`config.mk`:
```
export PLATFORM = ihp-sg13g2
export DESIGN_NAME = spi_shifter
export DESIGN_NICKNAME = d
export VERILOG_FILES = /design/src/rtl/spi_pkg.sv /design/src/rtl/spi_shifter.sv
export SDC_FILE = /design/constraint.sdc
export NUM_CORES = 1
export LEC_CHECK = 0
export ABC_AREA = 0
export BUFFER_PORTS_ARGS = -buffer_cell sg13g2_buf_2
export CORE_MARGIN = 25
export CORE_UTILIZATION = 40
export CTS_CLUSTER_DIAMETER = 80
export DETAILED_ROUTE_END_ITERATION = 16
export PLACE_DENSITY = 0.56
export SETUP_SLACK_MARGIN = 0.5
export SLEW_MARGIN = 25
export SYNTH_ARGS = -nofsm -noshare
export SYNTH_HDL_FRONTEND = slang
export SYNTH_SLANG_ARGS = --single-unit
```
`constraint.sdc`:
```
create_clock -name pclk -period 2.45 [get_ports pclk]
set_input_delay 0.49 -clock pclk [delete_from_list [all_inputs] [get_ports pclk]]
set_output_delay 0.49 -clock pclk [all_outputs]
set_load 0.01 [all_outputs]
```
`src/rtl/spi_pkg.sv`:
```
// spi_pkg: shared constants for the SPI master serial data path
package spi_pkg;
    localparam int SPI_DATA_W = 8;
    localparam logic [1:0] ST_IDLE = 2'd0;
    localparam logic [1:0] ST_LOAD = 2'd1;
    localparam logic [1:0] ST_XFER = 2'd2;
    localparam logic [1:0] ST_DONE = 2'd3;
endpackage

```
`src/rtl/spi_shifter.sv`:
```
// spi_shifter: SPI master shift path, drives mosi and assembles the received word
module spi_shifter
    import spi_pkg::*;
#(
    parameter int DATA_W = SPI_DATA_W
) (
    input  logic              pclk,
    input  logic              preset_n,
    input  logic              ss_i,
    input  logic              send_data_i,
    input  logic              lsbfe_i,
    input  logic              cpol_i,
    input  logic              cpha_i,
    input  logic              mosi_s_sclk_i,
    input  logic              mosi_s_sclk0_i,
    input  logic              miso_r_sclk_i,
    input  logic              miso_r_sclk0_i,
    input  logic [DATA_W-1:0] data_mosi_i,
    input  logic              miso_i,
    output logic              mosi_o,
    output logic [DATA_W-1:0] data_miso_o,
    output logic              rx_done_o,
    output logic              busy_o
);
    localparam int CW = $clog2(DATA_W + 1);
    localparam int IW = $clog2(DATA_W);

    logic [1:0]        state;
    logic [DATA_W-1:0] tx_sh;
    logic [DATA_W-1:0] rx_sh;
    logic [CW-1:0]     tx_cnt;
    logic [CW-1:0]     rx_cnt;
    logic              lsb_q;
    logic              cpha_q;
    logic              cpol_q;
    logic              tx_stb;
    logic              rx_stb;

    function automatic logic [IW-1:0] idx(input logic [CW-1:0] k, input logic lsb);
        return lsb ? k[IW-1:0] : IW'(DATA_W - 1) - k[IW-1:0];
    endfunction

    assign tx_stb = (cpol_q ^ cpha_q) ? mosi_s_sclk0_i : mosi_s_sclk_i;
    assign rx_stb = (cpol_q ^ cpha_q) ? miso_r_sclk0_i : miso_r_sclk_i;
    assign busy_o = state != ST_IDLE;

    // transfer sequencing: latch config, shift bits out/in, publish the received word
    always_ff @(posedge pclk or negedge preset_n) begin
        if (!preset_n) begin
            state       <= ST_IDLE;
            tx_sh       <= '0;
            rx_sh       <= '0;
            tx_cnt      <= '0;
            rx_cnt      <= '0;
            lsb_q       <= 1'b0;
            cpha_q      <= 1'b0;
            cpol_q      <= 1'b0;
            mosi_o      <= 1'b0;
            data_miso_o <= '0;
            rx_done_o   <= 1'b0;
        end else begin
            rx_done_o <= 1'b0;
            case (state)
                ST_IDLE: if (send_data_i) begin
                    tx_sh  <= data_mosi_i;
                    lsb_q  <= lsbfe_i;
                    cpha_q <= cpha_i;
                    cpol_q <= cpol_i;
                    tx_cnt <= '0;
                    rx_cnt <= '0;
                    state  <= ST_LOAD;
                end
                ST_LOAD: if (ss_i) begin
                    tx_cnt <= '0;
                    rx_cnt <= '0;
                    state  <= ST_IDLE;
                end else begin
                    if (!cpha_q) begin
                        mosi_o <= tx_sh[idx('0, lsb_q)];
                        tx_cnt <= CW'(1);
                    end
                    state <= ST_XFER;
                end
                ST_XFER: if (ss_i) begin
                    tx_cnt <= '0;
                    rx_cnt <= '0;
                    state  <= ST_IDLE;
                end else begin
                    if (tx_stb && tx_cnt < CW'(DATA_W)) begin
                        mosi_o <= tx_sh[idx(tx_cnt, lsb_q)];
                        tx_cnt <= tx_cnt + 1'b1;
                    end
                    if (rx_stb) begin
                        rx_sh[idx(rx_cnt, lsb_q)] <= miso_i;
                        rx_cnt <= rx_cnt + 1'b1;
                        if (rx_cnt == CW'(DATA_W - 1)) state <= ST_DONE;
                    end
                end
                default: begin
                    data_miso_o <= rx_sh;
                    rx_done_o   <= 1'b1;
                    state       <= ST_IDLE;
                end
            endcase
        end
    end
endmodule
```
==> results.md, run 1 <==
- Drc violations: 0
- Pwr per Cell Area: 368 nW/µm²
- Hold Slack: 0.254 ns
- Syn_nets: 266
- IO Pins: 31
- Site Rows: 26
- Worst skew pair latency: 0.23 ns
- Drt initial violations: 153
- Setup slack, reg-to-reg: 1.09 ns
- Slowest CP cell: or2_1
- Post-route cell area: 4520 µm²
- Final #Nets: 313
- CTS resizes: 0
- CP Buf/Inv Count: 2
- Routed WL per cell: 25.6 µm
- Initial antenna violation count: 0
- Cell breakdown of the critical path: buf_1, nand2b_2, or2_1, buf_1, nor2_2, and2_1, a221oi_1
- Metal2 usage: 10.2%
- Top FF cell, synth: dfrbpq_1
- Distinct cells, synth: 34
- Setup crit end kind: flip-flop
- Design Power: 1.66 mW
- Total Routing Usage GR: 4.58%
- Cell accounting for the most synthesized area: dfrbpq_1
- P&R area growth vs syn: 8.16%
- Layout Cells excl Fill: 292
- Clk buf depth: 2
- Largest cells by area after synthesis: dfrbpq_1, mux2_1, o21ai_1
- GR Util Metal4: 0.135%
- DP Wirelength: 5.82 mm
- Worst Path Max Fanout: 8
- Leakage power: 358 nW
- Pre-CTS WS: 1.03 ns
- N_diodes: 0
- Number of port buffers: 30
- WP data arrival: 1.45 ns
- Routed vias/inst: 6.47
- Post-synthesis sequential area ratio: 45.7%
- Skew final: 0.0103 ns
- Clock Sink Count: 39
- Pin count of the biggest net entering global routing: 9
- FF/Latch Area: 1910 µm²
- Fill cells: 632
- Initial core utilization: 41.8%
- Post-CTS setup buffer count: 0
- VDD IR max: 2.34 mV
- RSZ-0062 raised after global routing: false
- DRT Wirelength: 7.47 mm
- Root Buffer: buf_4
- Most common cell in the netlist: dfrbpq_1
- Final period utilization: 55.6%
- Total grt overflow: 0
- Well Taps: 0
- Area of the multi-input gates: 1970 µm²
- RePlAce Congestion: 0.474
- Warnings, synthesis: 1
- Setup TNS: 0 ns
- Slew Limit Headroom: 89.7%
- Mapped cell area: 4180 µm²
- Cell mode on critical path: buf_1
- Metal3 usage: 8.16%
- Core Area: 10,000 µm²
- Vias in the first global route: 2,003
- First-pass GRT wire length: 12.2 mm
- Worst Hold Class: flip-flop to flip-flop
- CTS tree: built
- Post-synthesis sequential element count: 39
- Maximum operating frequency: 734 MHz
- Startpoint class of the critical path: flip-flop
- Post-synthesis cell count: 246
- Status: finished, final reports clean
- Final setup violation count: 0
- Share of layout cells above drive strength 1: 18.5%
- Final min period: 1.36 ns
- CTS buffer count: 9
- Die area: 23,200 µm²
- Setup ws final: 1.09 ns
- # placed instances: 282
- Die Y: 152 µm
- Final Hold Viols: 0
- Number of max-cap violations: 0
- Kind of critical path: flip-flop to flip-flop
- Slew Limit Fails: 0
- DP Area: 4390 µm²
- Most Used Layer, Global Route: Metal2
- Share of Yosys cell area claimed by the top area cell type: 45.7%
- CP top delay family: simple AND/OR/NAND/NOR gates
- Die X: 152 µm
- Initial DRT Pass Iterations: 4
- Crit-path max cell delay: 0.20 ns
- Max-fanout violation count: 0
- Layout Utilization: 45.2%
- Worst path required time: 2.54 ns
- Commonest cells post-synth: dfrbpq_1, o21ai_1, mux2_1, inv_1, a21oi_1
- Via count: 1,889
- Post-DRT Antenna Nets: 0
- Hold_buf cts: 0
- CTS clk-pin slew, worst paths: 0.05 ns
- Mapped Avg Cell Area: 17.0 µm²
- H-tree lvl count: 3
- Tightest Pin Transition: 0.257 ns
-- report_power, final --
group / switching, mW / internal, mW
combinational: 0.164 / 0.159
sequential: 0.0536 / 1.00
clock: 0.147 / 0.136
-- layout by cell type (no fill, tap or decap), types with 11 or more instances in the layout --
master and instances:
a21oi_1 13, buf_1 19, o21ai_1 29, mux2_1 18, nand2_1 11, buf_2 30
inv_1 17, nor3_1 12, dfrbpq_1 39
-- kinds of logic after synthesis --
family / share of synthesized area [%]
buf+inv: 7.16
xor+xnor: 1.39
mux: 9.72
simple gates: 22.0
flops: 45.7
compound gates: 14.0
-- final timing paths --
check,from,end,cells past startpoint
max reg2reg,state[0]$_DFFE_PN0P_,rx_sh[3]$_DFFE_PN0P_,7
min in group asynchronous,preset_n,tx_cnt[1]$_DFFE_PN0P_,1
min reg2reg,state[0]$_DFFE_PN0P_,state[0]$_DFFE_PN0P_,1
max in group asynchronous,preset_n,data_miso_o[3]$_DFFE_PN0N_,3
max,state[0]$_DFFE_PN0P_,rx_sh[3]$_DFFE_PN0P_,7
min,state[0]$_DFFE_PN0P_,state[0]$_DFFE_PN0P_,1
-- metal layers --
metal	vias up	wire length [µm]
Metal1	997	-
Metal2	856	3470
Metal3	36	3790
Metal4	0	209
Metal5	-	0
-- layout make-up --
type	count	area share [%]
multi-input cells	177	43.6
flip-flops and latches	39	42.3
repair buffers	49	9.07
clock buffers	9	2.89
inverters	17	2.09
clock inverters	1	0.120
-- state kept, by name (all words and copies together) (netlist names) --
register,cells
data_miso_o,8
rx_sh,8
tx_sh,8
rx_cnt,4
tx_cnt,4
state,2
cpha_q,1
cpol_q,1
lsb_q,1
mosi_o,1
rx_done_o,1
(Power assumes the default switching activity.)
==> inputs of run 2 (changes only) <==
--- a/config.mk
+++ b/config.mk
@@ -5,13 +5,13 @@
 export SDC_FILE = /design/constraint.sdc
 export NUM_CORES = 1
 export LEC_CHECK = 0
-export ABC_AREA = 0
+export ABC_AREA = 1
 export BUFFER_PORTS_ARGS = -buffer_cell sg13g2_buf_2
 export CORE_MARGIN = 25
 export CORE_UTILIZATION = 40
 export CTS_CLUSTER_DIAMETER = 80
 export DETAILED_ROUTE_END_ITERATION = 16
-export PLACE_DENSITY = 0.56
+export PLACE_DENSITY = 0.6
 export SETUP_SLACK_MARGIN = 0.5
 export SLEW_MARGIN = 25
 export SYNTH_ARGS = -nofsm -noshare
==> constraint.sdc (replaced) <==
create_clock -name pclk -period 1.2 [get_ports pclk]
set_input_delay 0.24 -clock pclk [delete_from_list [all_inputs] [get_ports pclk]]
set_output_delay 0.24 -clock pclk [all_outputs]
set_load 0.01 [all_outputs]
==> results.md, run 2 <==
- Metal3 Wirelength: 2.78 mm (was 3.79 mm)
- Fill cells: 503 (was 632)
- Die X: 144 µm (was 152 µm)
- Hold_buf cts: 0 (unchanged)
- Max-fanout violation count: 0 (unchanged)
- Post-synthesis simple-gate area fraction: 21.4% (was 22.0%)
- Final Hold Viols: 0 (unchanged)
- Site Rows: 24 (was 26)
- Most common cell after layout, fill and taps aside: buf_1 (was dfrbpq_1)
- Post-synthesis cell count: 215 (was 246)
- Routed Metal4 length: 116 µm (was 209 µm)
- Slew Limit Headroom: 90.6% (was 89.7%)
- Total grt overflow: 0 (unchanged)
- # placed instances: 257 (was 282)
- DRT Wirelength: 6.23 mm (was 7.47 mm)
- Post-synthesis sequential area ratio: 54.2% (was 45.7%)
- Post-route cell area: 4500 µm² (was 4520 µm²)
- Share of Yosys cell area claimed by the top area cell type: 54.2% (was 45.7%)
- Tightest Pin Transition: 0.235 ns (was 0.257 ns)
- CTS clk-pin slew, worst paths: 0.04 ns (was 0.05 ns)
- Worst Path Max Fanout: 6 (was 8)
- P&R area growth vs syn: 27.5% (was 8.16%)
- Die Y: 144 µm (was 152 µm)
- Final min period: 1.04 ns (was 1.36 ns)
- Most frequent cells in the layout: buf_1, dfrbpq_1, buf_2 (was dfrbpq_1, buf_2, o21ai_1)
- Post-synthesis compound-gate area fraction: 8.85% (was 14.0%)
- Post-synthesis mux area share: 5.15% (was 9.72%)
- CTS buffer count: 9 (unchanged)
- Pin count of the biggest net entering global routing: 9 (unchanged)
- CTS tree: built (unchanged)
- Vias in the first global route: 1,705 (was 2,003)
- Share of layout cells above drive strength 1: 29.8% (was 18.5%)
- Initial DRT Pass Iterations: 4 (unchanged)
- Mapped cell area: 3530 µm² (was 4180 µm²)
- Biggest regs: data_miso_o (8), rx_sh (8), tx_sh (8) (unchanged)
- Drc violations: 0 (unchanged)
- Most common cell in the netlist: nand2_1 (was dfrbpq_1)
- WP data arrival: 1.15 ns (was 1.45 ns)
- Root Buffer: buf_4 (unchanged)
- Design Power: 5.01 mW (was 1.66 mW)
- Clock Sink Count: 39 (unchanged)
- Largest cells by area after synthesis: dfrbpq_1, nand2_1, mux2_1 (was dfrbpq_1, mux2_1, o21ai_1)
- Final setup violation count: 0 (unchanged)
- Slowest CP cell: dfrbpq_2 (was or2_1)
- Post-synthesis sequential element count: 39 (unchanged)
- RePlAce Congestion: 0.481 (was 0.474)
- Top FF cell, synth: dfrbpq_1 (unchanged)
- DP Wirelength: 4.53 mm (was 5.82 mm)
- Drt initial violations: 98 (was 153)
- Pwr per Cell Area: 1110 nW/µm² (was 368 nW/µm²)
- Number of port buffers: 30 (unchanged)
- Total Routing Usage GR: 4.56% (was 4.58%)
- Largest family of logic cells by synthesized area: simple AND/OR/NAND/NOR gates (unchanged)
- Slew Limit Fails: 0 (unchanged)
- IO Pins: 31 (unchanged)
- FF/Latch Area: 1920 µm² (was 1910 µm²)
- Distinct cells, synth: 23 (was 34)
- Leakage power: 268 nW (was 358 nW)
- Initial antenna violation count: 0 (unchanged)
- Maximum operating frequency: 963 MHz (was 734 MHz)
- Final #Nets: 320 (was 313)
- N_diodes: 0 (unchanged)
- Cell breakdown of the critical path: xnor2_1, buf_1, nand2_1, nand3_1, nand2_1, nand2_2, o21ai_1, and2_1 (was buf_1, nand2b_2, or2_1, buf_1, nor2_2, and2_1, a221oi_1)
- First-pass GRT wire length: 10.2 mm (was 12.2 mm)
- RSZ-0062 raised after global routing: true (was false)
- Cell mode on critical path: nand2_1 (was buf_1)
- Skew final: 0.00740 ns (was 0.0103 ns)
- Wl on Metal2: 3.32 mm (was 3.47 mm)
- Core Area: 8450 µm² (was 10,000 µm²)
- Routed vias/inst: 5.29 (was 6.47)
- Well Taps: 0 (unchanged)
- Via count: 1,614 (was 1,889)
- DP Area: 3850 µm² (was 4390 µm²)
- Xor and xnor area share after synthesis: 3.71% (was 1.39%)
- Warnings, synthesis: 1 (unchanged)
- Final period utilization: 86.6% (was 55.6%)
- Initial core utilization: 41.7% (was 41.8%)
- Kind of critical path: flip-flop to flip-flop (unchanged)
- Mapped Avg Cell Area: 16.4 µm² (was 17.0 µm²)
- Syn_nets: 235 (was 266)
- Setup crit end kind: flip-flop (unchanged)
- Die area: 20,700 µm² (was 23,200 µm²)
- Setup TNS: 0 ns (unchanged)
- VDD IR max: 14.6 mV (was 2.34 mV)
- Area of the multi-input gates: 1460 µm² (was 1970 µm²)
- Status: finished, final reports clean (unchanged)
- Layout Utilization: 53.2% (was 45.2%)
- Clk buf depth: 2 (unchanged)
- Crit-path max cell delay: 0.19 ns (was 0.20 ns)
- Commonest cells post-synth: nand2_1, dfrbpq_1, inv_1, nor2_1, a21oi_1 (was dfrbpq_1, o21ai_1, mux2_1, inv_1, a21oi_1)
- Startpoint class of the critical path: flip-flop (unchanged)
- H-tree lvl count: 3 (unchanged)
- Layout Cells excl Fill: 305 (was 292)
- Number of max-cap violations: 0 (unchanged)
- Post-DRT Antenna Nets: 0 (unchanged)
- Cell accounting for the most synthesized area: dfrbpq_1 (unchanged)
- Worst path required time: 1.31 ns (was 2.54 ns)
- Worst Hold Class: input port to flip-flop (was flip-flop to flip-flop)
- Worst skew pair latency: 0.23 ns (about the same)
- Routed WL per cell: 20.4 µm (was 25.6 µm)
[run 2: cell count changes after synthesis, moves of 6 or more]
cell,change
nor3_1,-12
nand4_1,-6
nor2_1,+14
or2_1,-7
nand3_1,+8
a221oi_1,-6
inv_1,+10
mux2_1,-8
a22oi_1,-6
nand2_1,+29
o21ai_1,-14
and2_1,-8
[run 2: worst max-delay path: cells and delay by family (launching register included)]
kind / cells / cell delay, ns
AOI/OAI and AO/OA: 1 / 0.11
xor gates and xnor gates: 1 / 0.13
buffers and inverters: 1 / 0.10
DFF: 1 / 0.19
and+or+nand+nor: 5 / 0.41
[run 2: worst paths after layout]
kind | startpoint | end | slack, ns | cells after the start
max in group asynchronous | preset_n | tx_sh[2]$_DFFE_PN0P_ | 0.63 | 2
hold / removal | data_mosi_i[2] | tx_sh[2]$_DFFE_PN0P_ | 0.18 | 3
min in group asynchronous | preset_n | state[0]$_DFFE_PN0P_ | 0.35 | 2
setup / recovery | cpol_q$_DFFE_PN0P_ | tx_cnt[2]$_DFFE_PN0P_ | 0.16 | 8
hold reg to reg | rx_sh[5]$_DFFE_PN0P_ | rx_sh[5]$_DFFE_PN0P_ | 0.29 | 2
setup reg to reg | cpol_q$_DFFE_PN0P_ | tx_cnt[2]$_DFFE_PN0P_ | 0.16 | 8
[run 2: area by class of cell]
type	count	share of cell area [%]
flip-flops and latches	39	42.7
multi-input cells	145	32.5
repair buffers	78	17.3
clock buffers	15	3.87
inverters	27	3.47
clock inverters	1	0.121
[run 2: per-layer routing]
metal	part of all wire, %	GRT usage (%)
Metal5	0.19	0
Metal4	1.9	0
Metal3	45	7.38
Metal2	53	11.3
[run 2: what timing repair did]
action                                  in CTS  in global routing
endpoints found under the setup margin      50                 49
setup buffers                               26                  6
resized for setup                           35                  6
pin swaps                                    9                  6
[run 2: power breakdown]
part	switching (mW)	total, mW	internal (mW)
combinational	0.867	1.79	0.920
clock	0.302	0.635	0.333
sequential	0.169	2.59	2.42
[run 2: per-stage QoR]
stage / hold slack [ns] / setup WS, ns
after detailed placement: 0.281 / 0.130
after floorplan: 0.267 / 0.302
after global placement: 0.277 / 0.161
after global routing: 0.165 / 0.0653
final: 0.180 / 0.161
after CTS: 0.171 / 0.181
[run 2: logic make-up after synthesis]
group,count (synthesis)
buffers and inverters,31
muxes,10
and+or+nand+nor,92
AOI/OAI and AO/OA,34
DFF,39
xor gates and xnor gates,9
==> inputs of run 3 (changes only) <==
--- a/config.mk
+++ b/config.mk
@@ -5,13 +5,13 @@
 export SDC_FILE = /design/constraint.sdc
 export NUM_CORES = 1
 export LEC_CHECK = 0
-export ABC_AREA = 1
 export BUFFER_PORTS_ARGS = -buffer_cell sg13g2_buf_2
 export CORE_MARGIN = 25
 export CORE_UTILIZATION = 40
 export CTS_CLUSTER_DIAMETER = 80
 export DETAILED_ROUTE_END_ITERATION = 16
-export PLACE_DENSITY = 0.6
+export GPL_ROUTABILITY_DRIVEN = 0
+export PLACE_DENSITY = 0.59
 export SETUP_SLACK_MARGIN = 0.5
 export SLEW_MARGIN = 25
 export SYNTH_ARGS = -nofsm -noshare
==> results.md, run 3 (synthesis gave the netlist of run 1 again) <==
- Die Y: 152 µm (was 144 µm)
- Initial core utilization: 41.8% (was 41.7%)
- Worst r2r src: cpol_q$_DFFE_PN0P_ (unchanged)
- Total grt overflow: 0 (unchanged)
- Routed WL per cell: 24.4 µm (was 20.4 µm)
- Share of layout cells above drive strength 1: 25.1% (was 29.8%)
- Cell depth of the worst hold path: 2 (was 3)
- Biggest regs: data_miso_o (8), rx_sh (8), tx_sh (8) (unchanged)
- Setup slack, reg-to-reg: 0.06 ns (was 0.16 ns)
- Clk buf depth: 2 (unchanged)
- FF/Latch Area: 1930 µm² (was 1920 µm²)
- DP Wirelength: 5.99 mm (was 4.53 mm)
- Setup crit end kind: flip-flop (unchanged)
- Clock Sink Count: 39 (unchanged)
- Layout Cells excl Fill: 331 (was 305)
- Fill cells: 599 (was 503)
- Number of max-cap violations: 0 (unchanged)
- Final min period: 1.14 ns (was 1.04 ns)
- CP Buf/Inv Count: 1 (unchanged)
- Hold_buf cts: 0 (unchanged)
- Pin count of the biggest net entering global routing: 9 (unchanged)
- CTS clk-pin slew, worst paths: 0.05 ns (was 0.04 ns)
- CP top delay family: simple AND/OR/NAND/NOR gates (unchanged)
- Pwr per Cell Area: 733 nW/µm² (was 1110 nW/µm²)
- Well Taps: 0 (unchanged)
- Initial antenna violation count: 0 (unchanged)
- Design Power: 3.64 mW (was 5.01 mW)
- Metal3 Wirelength: 3.88 mm (was 2.78 mm)
- Routed Metal4 length: 262 µm (was 116 µm)
- Most common cell after layout, fill and taps aside: buf_1 (unchanged)
- H-tree lvl count: 3 (unchanged)
- Tightest Pin Transition: 0.213 ns (was 0.235 ns)
- Reg2reg end: tx_cnt[0]$_DFFE_PN0P_ (was tx_cnt[2]$_DFFE_PN0P_)
- Total Routing Usage GR: 4.91% (was 4.56%)
- Worst skew pair latency: 0.23 ns (about the same)
- Via count: 2,013 (was 1,614)
- Maximum operating frequency: 875 MHz (was 963 MHz)
- Crit-path max cell delay: 0.23 ns (was 0.19 ns)
- IO Pins: 31 (unchanged)
- N_diodes: 0 (unchanged)
- Max-fanout violation count: 0 (unchanged)
- Startpoint class of the critical path: flip-flop (unchanged)
- Site Rows: 26 (was 24)
- Worst path required time: 1.31 ns (about the same)
- Wl on Metal2: 3.92 mm (was 3.32 mm)
- Core Area: 10,000 µm² (was 8450 µm²)
- Status: finished, final reports clean (unchanged)
- Worst Path Max Fanout: 5 (was 6)
- Final setup violation count: 0 (unchanged)
- Slowest CP cell: mux2_2 (was dfrbpq_2)
- Drt initial violations: 176 (was 98)
- Slew Limit Headroom: 91.5% (was 90.6%)
- Slew Limit Fails: 0 (unchanged)
- DRT Wirelength: 8.07 mm (was 6.23 mm)
- Area of the multi-input gates: 2030 µm² (was 1460 µm²)
- Reg2Reg Depth: 6 (was 8)
- WHS Endpoint: state[1]$_DFFE_PN0P_ (was tx_sh[2]$_DFFE_PN0P_)
- First-pass GRT wire length: 13.2 mm (was 10.2 mm)
- Leakage power: 338 nW (was 268 nW)
- Number of port buffers: 30 (unchanged)
- Initial DRT Pass Iterations: 4 (unchanged)
- Hold_sp: ss_i (was data_mosi_i[2])
- Final period utilization: 95.2% (was 86.6%)
- CTS tree: built (unchanged)
- WP data arrival: 1.25 ns (was 1.15 ns)
- Die area: 23,200 µm² (was 20,700 µm²)
- Worst Hold Class: input port to flip-flop (unchanged)
- Post-DRT Antenna Nets: 0 (unchanged)
- Final #Nets: 346 (was 320)
- P&R area growth vs syn: 19.0% (was 27.5%)
- Drc violations: 0 (unchanged)
- Skew final: 0.00701 ns (was 0.00740 ns)
- Setup TNS: 0 ns (unchanged)
- Cell breakdown of the critical path: xor2_1, buf_1, mux2_2, nor3_2, or2_1, a21o_1 (was xnor2_1, buf_1, nand2_1, nand3_1, nand2_1, nand2_2, o21ai_1, and2_1)
- Routed vias/inst: 6.08 (was 5.29)
- Kind of critical path: flip-flop to flip-flop (unchanged)
- Most frequent cells in the layout: buf_1, buf_2, dfrbpq_1 (was buf_1, dfrbpq_1, buf_2)
- CTS buffer count: 9 (unchanged)
- Die X: 152 µm (was 144 µm)
- Root Buffer: buf_4 (unchanged)
- # placed instances: 293 (was 257)
- VDD IR max: 9.81 mV (was 14.6 mV)
- Final Hold Viols: 0 (unchanged)
- RSZ-0062 raised after global routing: true (unchanged)
- Vias in the first global route: 2,097 (was 1,705)
## run 3: cell count changes in the layout (fill, tap and decap cells not counted), moves of 8 or more
cell	change
o21ai_1	+14
nand2_1	-18
mux2_1	+8
inv_1	-8
and2_1	+8
nor3_1	+9
nor2_1	-9
nand3_1	-8
nand2_2	-13
## run 3: timing repair
item                                    4_1_cts  5_1_grt
gates resized for setup                      15       14
hold endpoints to repair                      0        0
cloned                                        0        0
pin swaps                                     5       13
setup buffers                                17        5
endpoints found under the setup margin       48       49
## run 3: power breakdown
| part | internal [mW] | total, mW | switching [mW] |
|---|---|---|---|
| registers | 2.06 | 2.18 | 0.115 |
| clock network | 0.334 | 0.658 | 0.324 |
| logic | 0.434 | 0.811 | 0.377 |
## run 3: how the worst max path moves through the flow
stage,end,from,cells after the start
2_1_floorplan,rx_cnt[1]$_DFFE_PN0P_,cpha_q$_DFFE_PN0P_,5
5_1_grt,tx_cnt[3]$_DFFE_PN0P_,cpol_q$_DFFE_PN0P_,6
4_1_cts,rx_sh[3]$_DFFE_PN0P_,cpol_q$_DFFE_PN0P_,5
3_3_place_gp,rx_cnt[1]$_DFFE_PN0P_,cpha_q$_DFFE_PN0P_,5
6_report,tx_cnt[0]$_DFFE_PN0P_,cpol_q$_DFFE_PN0P_,6
3_5_place_dp,rx_cnt[1]$_DFFE_PN0P_,cpha_q$_DFFE_PN0P_,5
## run 3: final cells by class
cell class | instances | area share (%)
clock buffer | 15 | 3.50
clock inverter | 1 | 0.109
inverter | 17 | 1.97
multi-input combinational | 177 | 40.8
sequential | 39 | 38.7
timing repair buffer | 82 | 14.9
## run 3: layer usage
layer	GRT usage (%)	vias up	share of wire (%)
Metal1	-	1071	-
Metal2	11.7	895	49
Metal3	8.24	47	48
Metal4	0.0965	0	3.2
Metal5	0	-	0
## run 3: per-stage QoR
stage / worst slack [ns] / cell area, µm² / hold slack [ns] / util [%]
global route: -0.0166 / 4980 / 0.165 / 49.7
floorplan: 0.166 / 4220 / 0.264 / -
detailed placement: 0.0331 / 4490 / 0.278 / 44.8
finish: 0.0572 / 4980 / 0.179 / 49.7
global placement: 0.0925 / 4490 / 0.274 / 44.8
CTS: 0.0775 / 4870 / 0.167 / 48.7
## run 3: worst reg2reg max path: stages, from the launching register on
cell	delay [ns]
dfrbpq_2	0.19
xor2_1	0.16
buf_1	0.12
mux2_2	0.23
nor3_2	0.15
or2_1	0.10
a21o_1	0.09
